`config.mk`:
```
export PLATFORM = ihp-sg13g2
export DESIGN_NAME = sid_bus_read
export DESIGN_NICKNAME = d
export VERILOG_FILES = /design/src/rtl/sid_bus_read_pkg.sv /design/src/rtl/sid_bus_read_sync.sv /design/src/rtl/sid_bus_read.sv
export SDC_FILE = /design/constraint.sdc
export NUM_CORES = 1
export LEC_CHECK = 0
export BUFFER_PORTS_ARGS = -buffer_cell sg13g2_buf_2
export CAP_MARGIN = 30
export CORE_AREA = 22 22 100 179
export DETAILED_ROUTE_END_ITERATION = 12
export DIE_AREA = 0 0 122 201
export PLACE_DENSITY_LB_ADDON = 0.05
export SYNTH_ARGS = -nofsm -noshare
export SYNTH_HDL_FRONTEND = slang
export SYNTH_SLANG_ARGS = --single-unit
```
`constraint.sdc`:
```
create_clock -name i_sys_clk -period 2.7 [get_ports i_sys_clk]
set_clock_uncertainty 0.2 [all_clocks]
set_input_delay 0.54 -clock i_sys_clk [delete_from_list [all_inputs] [get_ports i_sys_clk]]
set_output_delay 0.54 -clock i_sys_clk [all_outputs]
set_load 0.005 [all_outputs]
```
`src/rtl/sid_bus_read_pkg.sv`:
```
// SID read path shared definitions: register addresses and bus FSM encoding.
// Latency: n/a (constants, types and a helper function only).
// Backpressure: n/a.
//
// Contents:
//   SID_POTX..SID_ENV3  live voice/paddle register addresses (5'h19..5'h1C)
//   bus_state_t         host-bus read FSM states (IDLE / DRIVE / HOLD)
//   is_voice_reg()      true for addresses that return live voice data
package sid_bus_read_pkg;

  localparam logic [4:0] SID_POTX = 5'h19;
  localparam logic [4:0] SID_POTY = 5'h1A;
  localparam logic [4:0] SID_OSC3 = 5'h1B;
  localparam logic [4:0] SID_ENV3 = 5'h1C;

  typedef enum logic [1:0] {
    ST_IDLE  = 2'd0,
    ST_DRIVE = 2'd1,
    ST_HOLD  = 2'd2
  } bus_state_t;

  // The four live registers are contiguous, so a range compare covers them.
  function automatic logic is_voice_reg(input logic [4:0] a);
    return (a >= SID_POTX) && (a <= SID_ENV3);
  endfunction

endpackage

```
`src/rtl/sid_bus_read_sync.sv`:
```
// Async input synchroniser with edge detect: level, rise and fall strobes.
// Latency: level after SYNC_STAGES edges; rise/fall valid in the following cycle.
// Backpressure: none; free-running sampler.
//
// Ports:
//   i_clk     in   1  sampling clock
//   i_rst_n   in   1  synchronous reset, active low (clears all flops to 0)
//   i_async   in   1  asynchronous input pin
//   o_level   out  1  synchronised level (last synchroniser stage)
//   o_rise    out  1  one-cycle strobe, level went 0->1
//   o_fall    out  1  one-cycle strobe, level went 1->0
module sid_bus_read_sync #(
  parameter int SYNC_STAGES = 2  // must be >= 2
) (
  input  logic i_clk,
  input  logic i_rst_n,
  input  logic i_async,
  output logic o_level,
  output logic o_rise,
  output logic o_fall
);

  logic [SYNC_STAGES-1:0] r_sync;
  logic                   r_prev;   // extra flop used only for edge detection

  always_ff @(posedge i_clk) begin
    if (!i_rst_n) begin
      r_sync <= '0;
      r_prev <= 1'b0;
    end else begin
      r_sync <= {r_sync[SYNC_STAGES-2:0], i_async};
      r_prev <= r_sync[SYNC_STAGES-1];
    end
  end

  assign o_level = r_sync[SYNC_STAGES-1];
  assign o_rise  =  r_sync[SYNC_STAGES-1] & ~r_prev;
  assign o_fall  = ~r_sync[SYNC_STAGES-1] &  r_prev;

endmodule

```
`src/rtl/sid_bus_read.sv`:
```
// SID read path: drives register data onto the host bus during a SID read cycle.
// Latency: data_oe/rdata valid SYNC_STAGES+1 cycles after phi2 rises at the pin.
// Backpressure: none; host bus timing is fixed, the unit only follows it.
//
// Ports:
//   i_sys_clk  in   1  master clock
//   i_rst_n    in   1  synchronous reset, active low
//   i_clken    in   1  1 MHz SID enable pulse, advances the latch decay
//   i_phi2     in   1  host phi2 (async)
//   i_cs_n     in   1  host chip select, active low (async)
//   i_rw       in   1  host r/w, 1 = read (async)
//   i_addr     in   5  register address (already synchronised)
//   i_wr       in   1  one-cycle write strobe from the write path
//   i_wdata    in   8  write data accompanying i_wr
//   i_pot_x    in   8  POTX value
//   i_pot_y    in   8  POTY value
//   i_osc3     in   8  voice-3 oscillator MSBs
//   i_env3     in   8  voice-3 envelope
//   o_rdata    out  8  data for the host bus (retained between cycles)
//   o_data_oe  out  1  host data pin output enable, 1 = drive
module sid_bus_read
  import sid_bus_read_pkg::*;
#(
  parameter int SYNC_STAGES = 2,
  parameter int HOLD_CYCLES = 3,
  parameter int DECAY_TICKS = 2000
) (
  input  logic       i_sys_clk,
  input  logic       i_rst_n,
  input  logic       i_clken,
  input  logic       i_phi2,
  input  logic       i_cs_n,
  input  logic       i_rw,
  input  logic [4:0] i_addr,
  input  logic       i_wr,
  input  logic [7:0] i_wdata,
  input  logic [7:0] i_pot_x,
  input  logic [7:0] i_pot_y,
  input  logic [7:0] i_osc3,
  input  logic [7:0] i_env3,
  output logic [7:0] o_rdata,
  output logic       o_data_oe
);

  localparam int HCW = (HOLD_CYCLES > 1) ? $clog2(HOLD_CYCLES + 1) : 1;
  localparam int DCW = $clog2(DECAY_TICKS + 1);
  localparam int SCW = $clog2(SYNC_STAGES + 2);

  // ---------------------------------------------------------------------------
  // Host bus synchronisers
  // ---------------------------------------------------------------------------
  logic w_phi2_lvl, w_phi2_rise, w_phi2_fall;
  logic w_cs_n_lvl, w_cs_n_rise, w_cs_n_fall;
  logic w_rw_lvl,   w_rw_rise,   w_rw_fall;

  sid_bus_read_sync #(.SYNC_STAGES(SYNC_STAGES)) u_sync_phi2 (
    .i_clk   (i_sys_clk),
    .i_rst_n (i_rst_n),
    .i_async (i_phi2),
    .o_level (w_phi2_lvl),
    .o_rise  (w_phi2_rise),
    .o_fall  (w_phi2_fall)
  );

  sid_bus_read_sync #(.SYNC_STAGES(SYNC_STAGES)) u_sync_cs_n (
    .i_clk   (i_sys_clk),
    .i_rst_n (i_rst_n),
    .i_async (i_cs_n),
    .o_level (w_cs_n_lvl),
    .o_rise  (w_cs_n_rise),
    .o_fall  (w_cs_n_fall)
  );

  sid_bus_read_sync #(.SYNC_STAGES(SYNC_STAGES)) u_sync_rw (
    .i_clk   (i_sys_clk),
    .i_rst_n (i_rst_n),
    .i_async (i_rw),
    .o_level (w_rw_lvl),
    .o_rise  (w_rw_rise),
    .o_fall  (w_rw_fall)
  );

  // Only the levels of cs_n and rw matter; their edge strobes are spare.
  logic w_unused;
  assign w_unused = ^{w_cs_n_rise, w_cs_n_fall, w_rw_rise, w_rw_fall};

  // ---------------------------------------------------------------------------
  // State
  // ---------------------------------------------------------------------------
  bus_state_t       r_state;
  logic [7:0]       r_rdata;
  logic             r_data_oe;
  logic [4:0]       r_addr;
  logic [HCW-1:0]   r_hold_cnt;
  logic             r_armed;
  logic [SCW-1:0]   r_settle;
  logic [7:0]       r_bus_latch;
  logic [DCW-1:0]   r_decay_cnt;

  logic [7:0]       w_mux_dat;
  logic             w_settled;
  logic             w_rd_done;

  // ---------------------------------------------------------------------------
  // Read data mux (sampled only when a read cycle starts)
  // ---------------------------------------------------------------------------
  always_comb begin
    w_mux_dat = r_bus_latch;
    case (i_addr)
      SID_POTX: w_mux_dat = i_pot_x;
      SID_POTY: w_mux_dat = i_pot_y;
      SID_OSC3: w_mux_dat = i_osc3;
      SID_ENV3: w_mux_dat = i_env3;
      default:  w_mux_dat = r_bus_latch;
    endcase
  end

  // The synchronisers come out of reset at 0; if phi2 is already high at the
  // pin, the refill would look like a fresh rise. Arming waits until the
  // chain has refilled so a cycle caught mid-way through reset is not driven.
  assign w_settled = (r_settle == SCW'(SYNC_STAGES + 1));

  // A read of a live register completes when phi2 falls while driving.
  assign w_rd_done = (r_state == ST_DRIVE) && w_phi2_fall && is_voice_reg(r_addr);

  // ---------------------------------------------------------------------------
  // Bus read FSM
  // ---------------------------------------------------------------------------
  always_ff @(posedge i_sys_clk) begin
    if (!i_rst_n) begin
      r_state    <= ST_IDLE;
      r_rdata    <= 8'h00;
      r_data_oe  <= 1'b0;
      r_addr     <= 5'h00;
      r_hold_cnt <= '0;
      r_armed    <= 1'b0;
      r_settle   <= '0;
    end else begin
      if (!w_settled) begin
        r_settle <= r_settle + SCW'(1);
      end

      case (r_state)
        ST_IDLE: begin
          // A new cycle is only accepted once phi2 has been seen low here.
          if (!w_phi2_lvl && w_settled) begin
            r_armed <= 1'b1;
          end
          if (r_armed && w_phi2_rise && !w_cs_n_lvl && w_rw_lvl) begin
            r_state   <= ST_DRIVE;
            r_addr    <= i_addr;
            r_rdata   <= w_mux_dat;
            r_data_oe <= 1'b1;
          end
        end

        ST_DRIVE: begin
          // rdata is frozen here; a fall takes priority over a late deselect
          // so a read that reached its end is treated as completed.
          if (w_phi2_fall) begin
            r_state    <= ST_HOLD;
            r_hold_cnt <= HCW'(HOLD_CYCLES - 1);
          end else if (w_cs_n_lvl || !w_rw_lvl) begin
            r_state   <= ST_IDLE;
            r_data_oe <= 1'b0;
          end
        end

        ST_HOLD: begin
          if (w_phi2_rise) begin
            // Cycle started too early: release the bus and skip it entirely.
            r_state   <= ST_IDLE;
            r_data_oe <= 1'b0;
            r_armed   <= 1'b0;
          end else if (r_hold_cnt == '0) begin
            r_state   <= ST_IDLE;
            r_data_oe <= 1'b0;
          end else begin
            r_hold_cnt <= r_hold_cnt - HCW'(1);
          end
        end

        default: begin
          r_state   <= ST_IDLE;
          r_data_oe <= 1'b0;
        end
      endcase
    end
  end

  // ---------------------------------------------------------------------------
  // Decaying bus latch
  // ---------------------------------------------------------------------------
  // Any reload takes priority over a clken decrement in the same cycle; a
  // write takes priority over a simultaneous read completion.
  always_ff @(posedge i_sys_clk) begin
    if (!i_rst_n) begin
      r_bus_latch <= 8'h00;
      r_decay_cnt <= '0;
    end else if (i_wr) begin
      r_bus_latch <= i_wdata;
      r_decay_cnt <= DCW'(DECAY_TICKS);
    end else if (w_rd_done) begin
      r_bus_latch <= r_rdata;
      r_decay_cnt <= DCW'(DECAY_TICKS);
    end else if (i_clken && (r_decay_cnt != '0)) begin
      r_decay_cnt <= r_decay_cnt - DCW'(1);
      if (r_decay_cnt == DCW'(1)) begin
        r_bus_latch <= 8'h00;
      end
    end
  end

  assign o_rdata   = r_rdata;
  assign o_data_oe = r_data_oe;

endmodule

```
==> results of run 1 <==
-- critical path: cells and delay by family (launching register included) --
family,cells,cell delay (ns)
buf+inv,2,0.43
simple gates,3,0.51
flops,1,0.22
compound gates,2,0.18
-- routing by layer --
| metal | vias up | wire length [um] | GRT usage (%) |
|---|---|---|---|
| Metal1 | 1235 | - | - |
| Metal2 | 949 | 5558 | 15.67 |
| Metal3 | 22 | 3895 | 8.311 |
| Metal4 | 0 | 92 | 0 |
| Metal5 | - | 0 | 0 |
-- cell usage after synthesis, drive strengths merged, types with 2 or more instances --
cell type	instances
dfrbpq	47
nand2b	8
o21ai	42
buf	15
nor2b	9
nor4	3
a21oi	20
and4	2
a22oi	9
nand2	26
xnor2	2
or2	2
inv	14
mux2	13
nand3	21
nor2	19
nand4	3
nor3	5
nand3b	3
a221oi	7
and2	13
-- per-stage QoR --
step | hold slack (ns) | power (mW) | instances | worst slack (ns) | utilization [%]
floorplan | 0.04903 | 1.064 | 333 | 1.261 | -
global placement | 0.05264 | 1.108 | 392 | 0.9522 | 45.38
detailed placement | 0.05367 | 1.109 | 392 | 0.9249 | 45.38
CTS | 0.06165 | 1.533 | 402 | 1.015 | 47.18
global route | 0.06862 | 1.576 | 402 | 0.8403 | 47.18
finish | 0.06093 | 1.520 | 402 | 1.043 | 47.18
-- worst min path at each step --
| stage | start | to | slack (ns) | cells after the start |
|---|---|---|---|---|
| floorplan | u_sync_cs_n.r_sync[0] | u_sync_cs_n.r_sync[1] | 0.05 | 1 |
| global placement | u_sync_rw.r_sync[0] | u_sync_rw.r_sync[1] | 0.05 | 1 |
| detailed placement | u_sync_rw.r_sync[0] | u_sync_rw.r_sync[1] | 0.05 | 1 |
| CTS | u_sync_rw.r_sync[0] | u_sync_rw.r_sync[1] | 0.06 | 1 |
| global route | u_sync_rw.r_sync[0] | u_sync_rw.r_sync[1] | 0.07 | 1 |
| finish | u_sync_rw.r_sync[0] | u_sync_rw.r_sync[1] | 0.06 | 1 |
-- registers in the layout, summed over array words and instances, names as in the netlist, 5 cells and up --
register / flops
r_bus_latch: 8
o_rdata: 8
r_decay_cnt: 11
r_addr: 5
-- power groups by stage --
stage	Sequential, mW	Clock [mW]	Combinational, mW
detailed placement	0.988	0	0.120
floorplan	0.985	0	0.0790
finish	0.980	0.419	0.121
global placement	0.988	0	0.120
CTS	0.980	0.433	0.121
global route	0.981	0.459	0.135
-- cells by family (layout without fill, tap and decap cells) --
kind of cell	count (synthesis)	in the layout	synth area share, %
flip-flops	47	47	49.44
AO/OA/AOI/OAI	79	79	16.74
buffers and inverters	29	98	5.259
other	1	47	0.1558
AND/OR/NAND/NOR	116	116	22.71
multiplexers	13	13	5.065
XOR/XNOR	2	2	0.6233
-- final cells by class --
type / instances / share of cell area, %
Multi-Input combinational cell: 210 / 36.98
Tie cell: 47 / 5.999
Inverter: 14 / 1.340
Sequential cell: 47 / 40.49
Clock buffer: 9 / 3.733
Timing Repair Buffer: 74 / 11.36
Clock inverter: 1 / 0.09572
==> results.md, run 1 <==
- Status: finished clean
- Sequential Power Share: 64.4%
- RR Endpoint: o_rdata[2]
- Clock Tree Root: buf_8
- Library cells used by synthesis: 34
- Ratio of cells with drive above 1 in the final layout: 19.65%
- Well Taps: 0
- Most frequent cells in the layout: buf_2 (60), dfrbpq_1 (47), tiehi (47)
- Crit-path cells: nor2_1 -> and4_1 -> buf_1 -> buf_1 -> o21ai_1 -> a221oi_1 -> nor2_1
- Num Clock Sinks: 47
- WL final: 9546 um
- Clock power frac: 27.6%
- Rows: 41
- Worst r2r src: r_state[1]
- Switch share: 16.36%
- Max Cap Viol: 0
- CTS resizes: 0
- Initial DRC Count: 105
- CTS tree: done
- First-pass GRT wire length: 14730 um
- Startpoint Class: flop
- Critical path class: reg -> reg
- CP Capture Type: flop
- Placeable Area: 12050 um^2
- Max Fclk: 603.5 MHz
- Flop2flop setup slack: 1.04 ns
- Total number of vias: 2206
- Final setup vio count: 0
- Unrepaired setup endpoints after global routing: false
- Synth area leaders: dfrbpq_1 (49%), o21ai_1 (8.2%), mux2_1 (5.1%), nand3_1 (4.1%), nand2_1 (3.9%)
- R2r worst-path depth: 7
- ANT nets after route: 0
- Internal: 1.271 mW
- Setup tns final: 0 ns
- FF+latch area: 2302 um^2
- Area of the multi-input gates: 2103 um^2
- Flip-flop and latch count after synthesis: 47
- Post-synthesis instance area: 4658 um^2
- PD cells: 267.3 nW/um^2
- CTS Buffer Depth: 2
- Placed Area: 5469 um^2
- Post-synth top area cell: dfrbpq_1
- CP required: 2.56 ns
- P_sw: 0.2488 mW
- Sequential area share after synthesis: 49.44%
- CP peak stage delay: 0.30 ns
- Transition time of the tightest slew-check pin: 0.5045 ns
- Worst setup path end: o_rdata[2]
- Largest net degree at the start of global routing: 9
- Most common cell after layout, fill and taps aside: buf_2
- CP max FO: 8
- Antenna violations before repair: 0
- Final-stage net count: 455
- Filler cells: 751
- Skew-Pair Late Insertion Delay: 0.18 ns
- Syn_area_per_cell: 16.23 um^2
- Final Cycle Share: 61.37%
- Final instance area: 5686 um^2
- Pins over their fanout limit: 0
- Worst VDD drop: 1363 uV
- Arr. time, crit path: 1.52 ns
- CP startpoint: r_state[1]
- Number of vias per cell: 5.488
- Post-detail-place hpwl: 7831 um
- Die W: 122 um
- Clock-pin slew of the registers on the worst-case setup and hold paths: 0.03 ns
- Tot GR Track Use: 5.780%
- Fin crit period: 1.657 ns
- DRC viols: 0
- Antenna diode count: 0
- Die height: 201 um
- Total CTS buffers: 9
- Synthesized instance count: 287
- Post-CTS Setup Repair Bufs: 0
- Routed len/inst: 23.75 um
- Yosys warning count: 1
- Top cell type's share of synthesized area: 49.44%
- Slew headroom: 79.88%
- I/O Buffers: 60
- Leak: 418.5 nW
- Vias in the first global route: 2253
- Hold crit path type: reg -> reg
- P&R area growth vs syn: 22.09%
- Slew Limit Fails: 0
- Gr ovfl total: 0
- H-tree depth: 3
- Critical path's slowest cell: and4_1
- Die area: 24520 um^2
- Hold Fails Final Rpt: 0
- Comb pwr share: 8.0%
- I/O Pins: 61
- Post-CTS Hold Fix Bufs: 0
- Ys flop type: dfrbpq_1
- Initial Utilization: 38.65%
- GPL Wtd Cong: 0.5648
- Drt pass-1 iters: 4
(Power assumes the default switching activity.)
==> run 2, diff against run 1 <==
ABC_AREA = 1   (was not set)
clock period = 1.7 ns   (was 2.7 ns; I/O delays follow)
==> run 2 against run 1 <==
Compared with the run above: first-iteration DRC count down 25%; largest cell class unchanged; clock-buffer cell count unchanged; die area unchanged; core utilization up 0.060 points; total power up 57%; combinational power up 50%; synthesized cell count up 9.8%; clock power up 57%.
==> results.md, run 2 <==
- CTS resizes: 0
- Synth cell count leaders: nand2_1 (51), dfrbpq_1 (47), inv_1 (36)
- Ratio of cells with drive above 1 in the final layout: 20.00%
- Unrepaired setup endpoints after global routing: false
- Synthesized instance count: 315
- CP required: 1.54 ns
- Largest net degree at the start of global routing: 9
- Gr ovfl total: 0
- Rows: 41
- GPL Wtd Cong: 0.5677
- Die area: 24520 um^2
- Arr. time, crit path: 1.29 ns
- Sequential area share after synthesis: 49.79%
- Initial DRC Count: 79
- Ys flop type: dfrbpq_1
- Yosys warning count: 1
- Status: finished clean
- Post-synth top area cell: dfrbpq_1
- Die height: 201 um
- Max Fclk: 689.9 MHz
- Most frequent cells in the layout: buf_2 (63), nand2_1 (51), dfrbpq_1 (47), tiehi (47), inv_1 (37)
- CTS tree: done
- Num Clock Sinks: 47
- CTS Buffer Depth: 2
- Well Taps: 0
- Flip-flop and latch count after synthesis: 47
- Top cell type's share of synthesized area: 49.79%
- Wire length on Metal2: 5127 um
- Final instance area: 5694 um^2
- Library cells used by synthesis: 27
- Placed Area: 5476 um^2
- Total number of vias: 2265
- P&R area growth vs syn: 23.11%
- Placeable Area: 12050 um^2
- H-tree depth: 3
- Tot GR Track Use: 5.622%
- Initial Utilization: 38.38%
- Most common cell after layout, fill and taps aside: buf_2
- Final setup vio count: 0
- I/O Buffers: 60
- Number of vias per cell: 5.207
- Drt pass-1 iters: 4
- Placed Cells: 425
- Finished Core Util: 47.24%
- Startpoint Class: flop
- Routed len/inst: 21.31 um
- Max Cap Viol: 0
- CP max FO: 6
- Total CTS buffers: 9
- Antenna diode count: 0
- ANT nets after route: 0
- Most common cell in the netlist: nand2_1
- Post-CTS Hold Fix Bufs: 0
- Final-stage net count: 488
- Setup tns final: 0 ns
- WL final: 9268 um
- DRC viols: 0
- Worst VDD drop: 2559 uV
- First-pass GRT wire length: 14620 um
- Leak: 414.4 nW
- Max reg flops: 11
- Hold crit path type: reg -> reg
- Top reg by flops: r_decay_cnt
- Pins over their fanout limit: 0
- Post-detail-place hpwl: 7663 um
- Fin crit period: 1.449 ns
- PD cells: 419.9 nW/um^2
- I/O Pins: 61
- Post-synthesis instance area: 4625 um^2
- Post-Layout Cell Count: 435
- Syn_area_per_cell: 14.68 um^2
- Vias in the first global route: 2288
- Die W: 122 um
- Skew-Pair Late Insertion Delay: 0.17 ns
- CP Capture Type: flop
- Metal4 Routed Length: 231 um
- Slew headroom: 84.77%
- Slew Limit Fails: 0
- Final Cycle Share: 85.26%
- Antenna violations before repair: 0
- Transition time of the tightest slew-check pin: 0.3819 ns
- Hold Fails Final Rpt: 0
- Critical path class: reg -> reg
- Clock Tree Root: buf_8
- Metal3 WL: 3909 um
- Synth area leaders: dfrbpq_1 (50%), nand2_1 (8.0%), a21oi_1 (6.7%), o21ai_1 (6.1%), nor2_1 (5.2%)
- Post-CTS Setup Repair Bufs: 0
- Clock-pin slew of the registers on the worst-case setup and hold paths: 0.03 ns
run 2: changes by cell type in the layout (fill, tap and decap cells not counted), moves of 11 or more:
cell and change:
nand2_1 +26, inv_1 +22, a21oi_1 +15, nor2_1 +15, and2_1 -13, o21ai_1 -11
run 2: area by class of cell:
class	count	area, um^2
repair buffers	76	665.9
clock buffers	9	212.3
clock inverters	1	5.443
multi-input cells	216	1949
tie cells	47	341.1
fillers	763	6358
flip-flops and latches	47	2302
inverters	39	217.7
run 2: final timing paths:
kind | startpoint | cells after the start | slack [ns] | end
max | u_sync_phi2.r_sync[1] | 9 | 0.25 | r_bus_latch[5]
min reg2reg | u_sync_phi2.r_sync[0] | 2 | 0.05 | u_sync_phi2.r_sync[1]
max reg2reg | u_sync_phi2.r_sync[1] | 9 | 0.25 | r_bus_latch[5]
min | u_sync_phi2.r_sync[0] | 2 | 0.05 | u_sync_phi2.r_sync[1]
run 2: report_power, final:
group	total, mW	switching, mW	internal, mW
clock network	0.656	0.265	0.391
registers	1.55	0.0143	1.54
logic	0.182	0.104	0.0772
total	2.39	0.384	2.01
run 2: layer usage:
metal | vias up | GRT usage (%) | share of wire [%]
Metal1 | 1265 | - | -
Metal2 | 971 | 15.08 | 55
Metal3 | 29 | 8.205 | 42
Metal4 | 0 | 0 | 2.5
Metal5 | - | 0 | 0
run 2: cells by family (layout without fill, tap and decap cells):
logic type	count (synthesis)	count (layout)	share of synthesized area, %
buffers and inverters	51	125	7.925
other	1	47	0.1569
multiplexers	7	7	2.746
AND/OR/NAND/NOR	131	131	23.42
flip-flops	47	47	49.79
XOR/XNOR	2	2	0.6278
AO/OA/AOI/OAI	76	76	15.33
run 2: critical path, cell delays in order (launching register included):
cell,delay [ns]
dfrbpq_1,0.19
inv_1,0.05
nand2_1,0.05
or2_1,0.12
nor2_1,0.06
a21oi_1,0.11
buf_1,0.17
buf_1,0.18
nand3_1,0.11
a21oi_1,0.08
run 2: per-stage QoR:
stage | total power [mW] | setup slack, ns | hold slack (ns)
after floorplan | 1.677 | 0.4013 | 0.04123
after CTS | 2.416 | 0.2248 | 0.05529
after global routing | 2.484 | 0.07000 | 0.07202
after global placement | 1.744 | 0.1965 | 0.04391
final | 2.391 | 0.2506 | 0.05352
after detailed placement | 1.747 | 0.1583 | 0.04737
==> run 3, diff against run 2 <==
PLACE_DENSITY_LB_ADDON = 0.1   (was 0.05)
==> run 3 against run 2 <==
Compared with the run above: combinational power is essentially flat; largest power group unchanged; routed wire length shrank 1.2%; sequential share of layout area is essentially flat; sequential power is essentially flat; first-iteration DRC count grew 75%.
==> results.md, run 3 (synthesized netlist as in run 2, its figures left out) <==
- Status: finished clean
- First-pass GRT wire length: 14490 um
- Final instance area: 5699 um^2
- Top reg by flops: r_decay_cnt
- FF+latch area: 2302 um^2
- Hold Fails Final Rpt: 0
- CTS resizes: 0
- Clock Tree Root: buf_8
- Switch share: 16.20%
- Fin crit period: 1.422 ns
- Max Fclk: 703.3 MHz
- CP required: 1.55 ns
- CTS tree: done
- Slew Limit Fails: 0
- Routed len/inst: 21.05 um
- Layer with the highest usage: Metal2
- Max reg flops: 11
- H-tree depth: 3
- I/O Pins: 61
- Transition time of the tightest slew-check pin: 0.3513 ns
- P&R area growth vs syn: 23.22%
- Setup tns final: 0 ns
- Largest net degree at the start of global routing: 9
- CP Capture Type: flop
- CP max FO: 8
- Placed Cells: 425
- Drt pass-1 iters: 4
- Ratio of cells with drive above 1 in the final layout: 20.00%
- Final Cycle Share: 83.63%
- Pre-CTS WS: 0.1639 ns
- Comb pwr share: 7.5%
- GPL Wtd Cong: 0.5543
- Final setup vio count: 0
- Placeable Area: 12050 um^2
- Die height: 201 um
- WHS: 0.05383 ns
- Worst setup margin: 0.2782 ns
- Initial Utilization: 38.38%
- Power Total: 2.394 mW
- Metal4 Use GR: 0%
- WL final: 9155 um
- Critical path class: reg -> reg
- Gr ovfl total: 0
- Post-CTS Hold Fix Bufs: 0
- Max Cap Viol: 0
- Skew-Pair Late Insertion Delay: 0.17 ns
- Worst VDD drop: 1739 uV
- Post-detail-place hpwl: 7612 um
- GR Util Metal3: 7.919%
- I/O Buffers: 60
- Flop2flop setup slack: 0.28 ns
- Sequential Power Share: 64.9%
- Most common cell after layout, fill and taps aside: buf_2
- Total number of vias: 2230
- Final-stage net count: 488
- Leak: 414.2 nW
- Metal2 usage: 15.39%
- CTS Buffer Depth: 2
- Die area: 24520 um^2
- Post-Layout Cell Count: 435
- Antenna violations before repair: 0
- Clock power frac: 27.6%
- Startpoint Class: flop
- ANT nets after route: 0
- Placed Area: 5481 um^2
- Finished Core Util: 47.29%
- Num Clock Sinks: 47
- Vias in the first global route: 2276
- Filler cells: 759
- Internal: 2.006 mW
- Arr. time, crit path: 1.27 ns
- Hold crit path type: reg -> reg
- Die W: 122 um
- Post-CTS Setup Repair Bufs: 0
- Tot GR Track Use: 5.609%
- P_sw: 0.3878 mW
- DRC viols: 0
- Clock-pin slew of the registers on the worst-case setup and hold paths: 0.03 ns
- Total CTS buffers: 9
- Pins over their fanout limit: 0
- Most frequent cells in the layout: buf_2 (62), nand2_1 (51), dfrbpq_1 (47), tiehi (47), inv_1 (37)
- PD cells: 420.1 nW/um^2
- Number of vias per cell: 5.126
- Rows: 41
- Unrepaired setup endpoints after global routing: false
- Well Taps: 0
- Area of the multi-input gates: 1949 um^2
- Slew headroom: 85.99%
- Initial DRC Count: 138
- Antenna diode count: 0
[run 3: area by class of cell]
class	instances	share of cell area (%)
clock inverters	1	0.09551
inverters	39	3.820
flip-flops and latches	47	40.40
repair buffers	76	11.78
multi-input cells	216	34.19
clock buffers	9	3.725
tie cells	47	5.985
[run 3: critical path: stages (launching register included)]
cell	delay [ns]
dfrbpq_1	0.19
nor2_2	0.12
nand2_2	0.11
nor2b_2	0.06
nand3_1	0.11
nand2_2	0.12
buf_1	0.18
nand3_1	0.11
a21oi_1	0.08
[run 3: metal layers]
metal   routed length [um]  up-vias
Metal5                   0        -
Metal3                3652       27
Metal1                   -     1269
Metal4                 115        0
Metal2                5387      934
[run 3: power by group through the flow]
stage	sequential, mW	combinational, mW	clock (mW)
6_report	1.55	0.180	0.661
5_1_grt	1.56	0.203	0.722
4_1_cts	1.55	0.179	0.687
3_5_place_dp	1.57	0.179	0
3_3_place_gp	1.57	0.177	0
2_1_floorplan	1.56	0.114	0
[run 3: worst paths after layout]
check / endpoint / startpoint / cells past startpoint
max reg2reg: r_decay_cnt[4] / r_decay_cnt[0] / 8
max: r_decay_cnt[4] / r_decay_cnt[0] / 8
min: u_sync_cs_n.r_sync[1] / u_sync_cs_n.r_sync[0] / 2
min reg2reg: u_sync_cs_n.r_sync[1] / u_sync_cs_n.r_sync[0] / 2
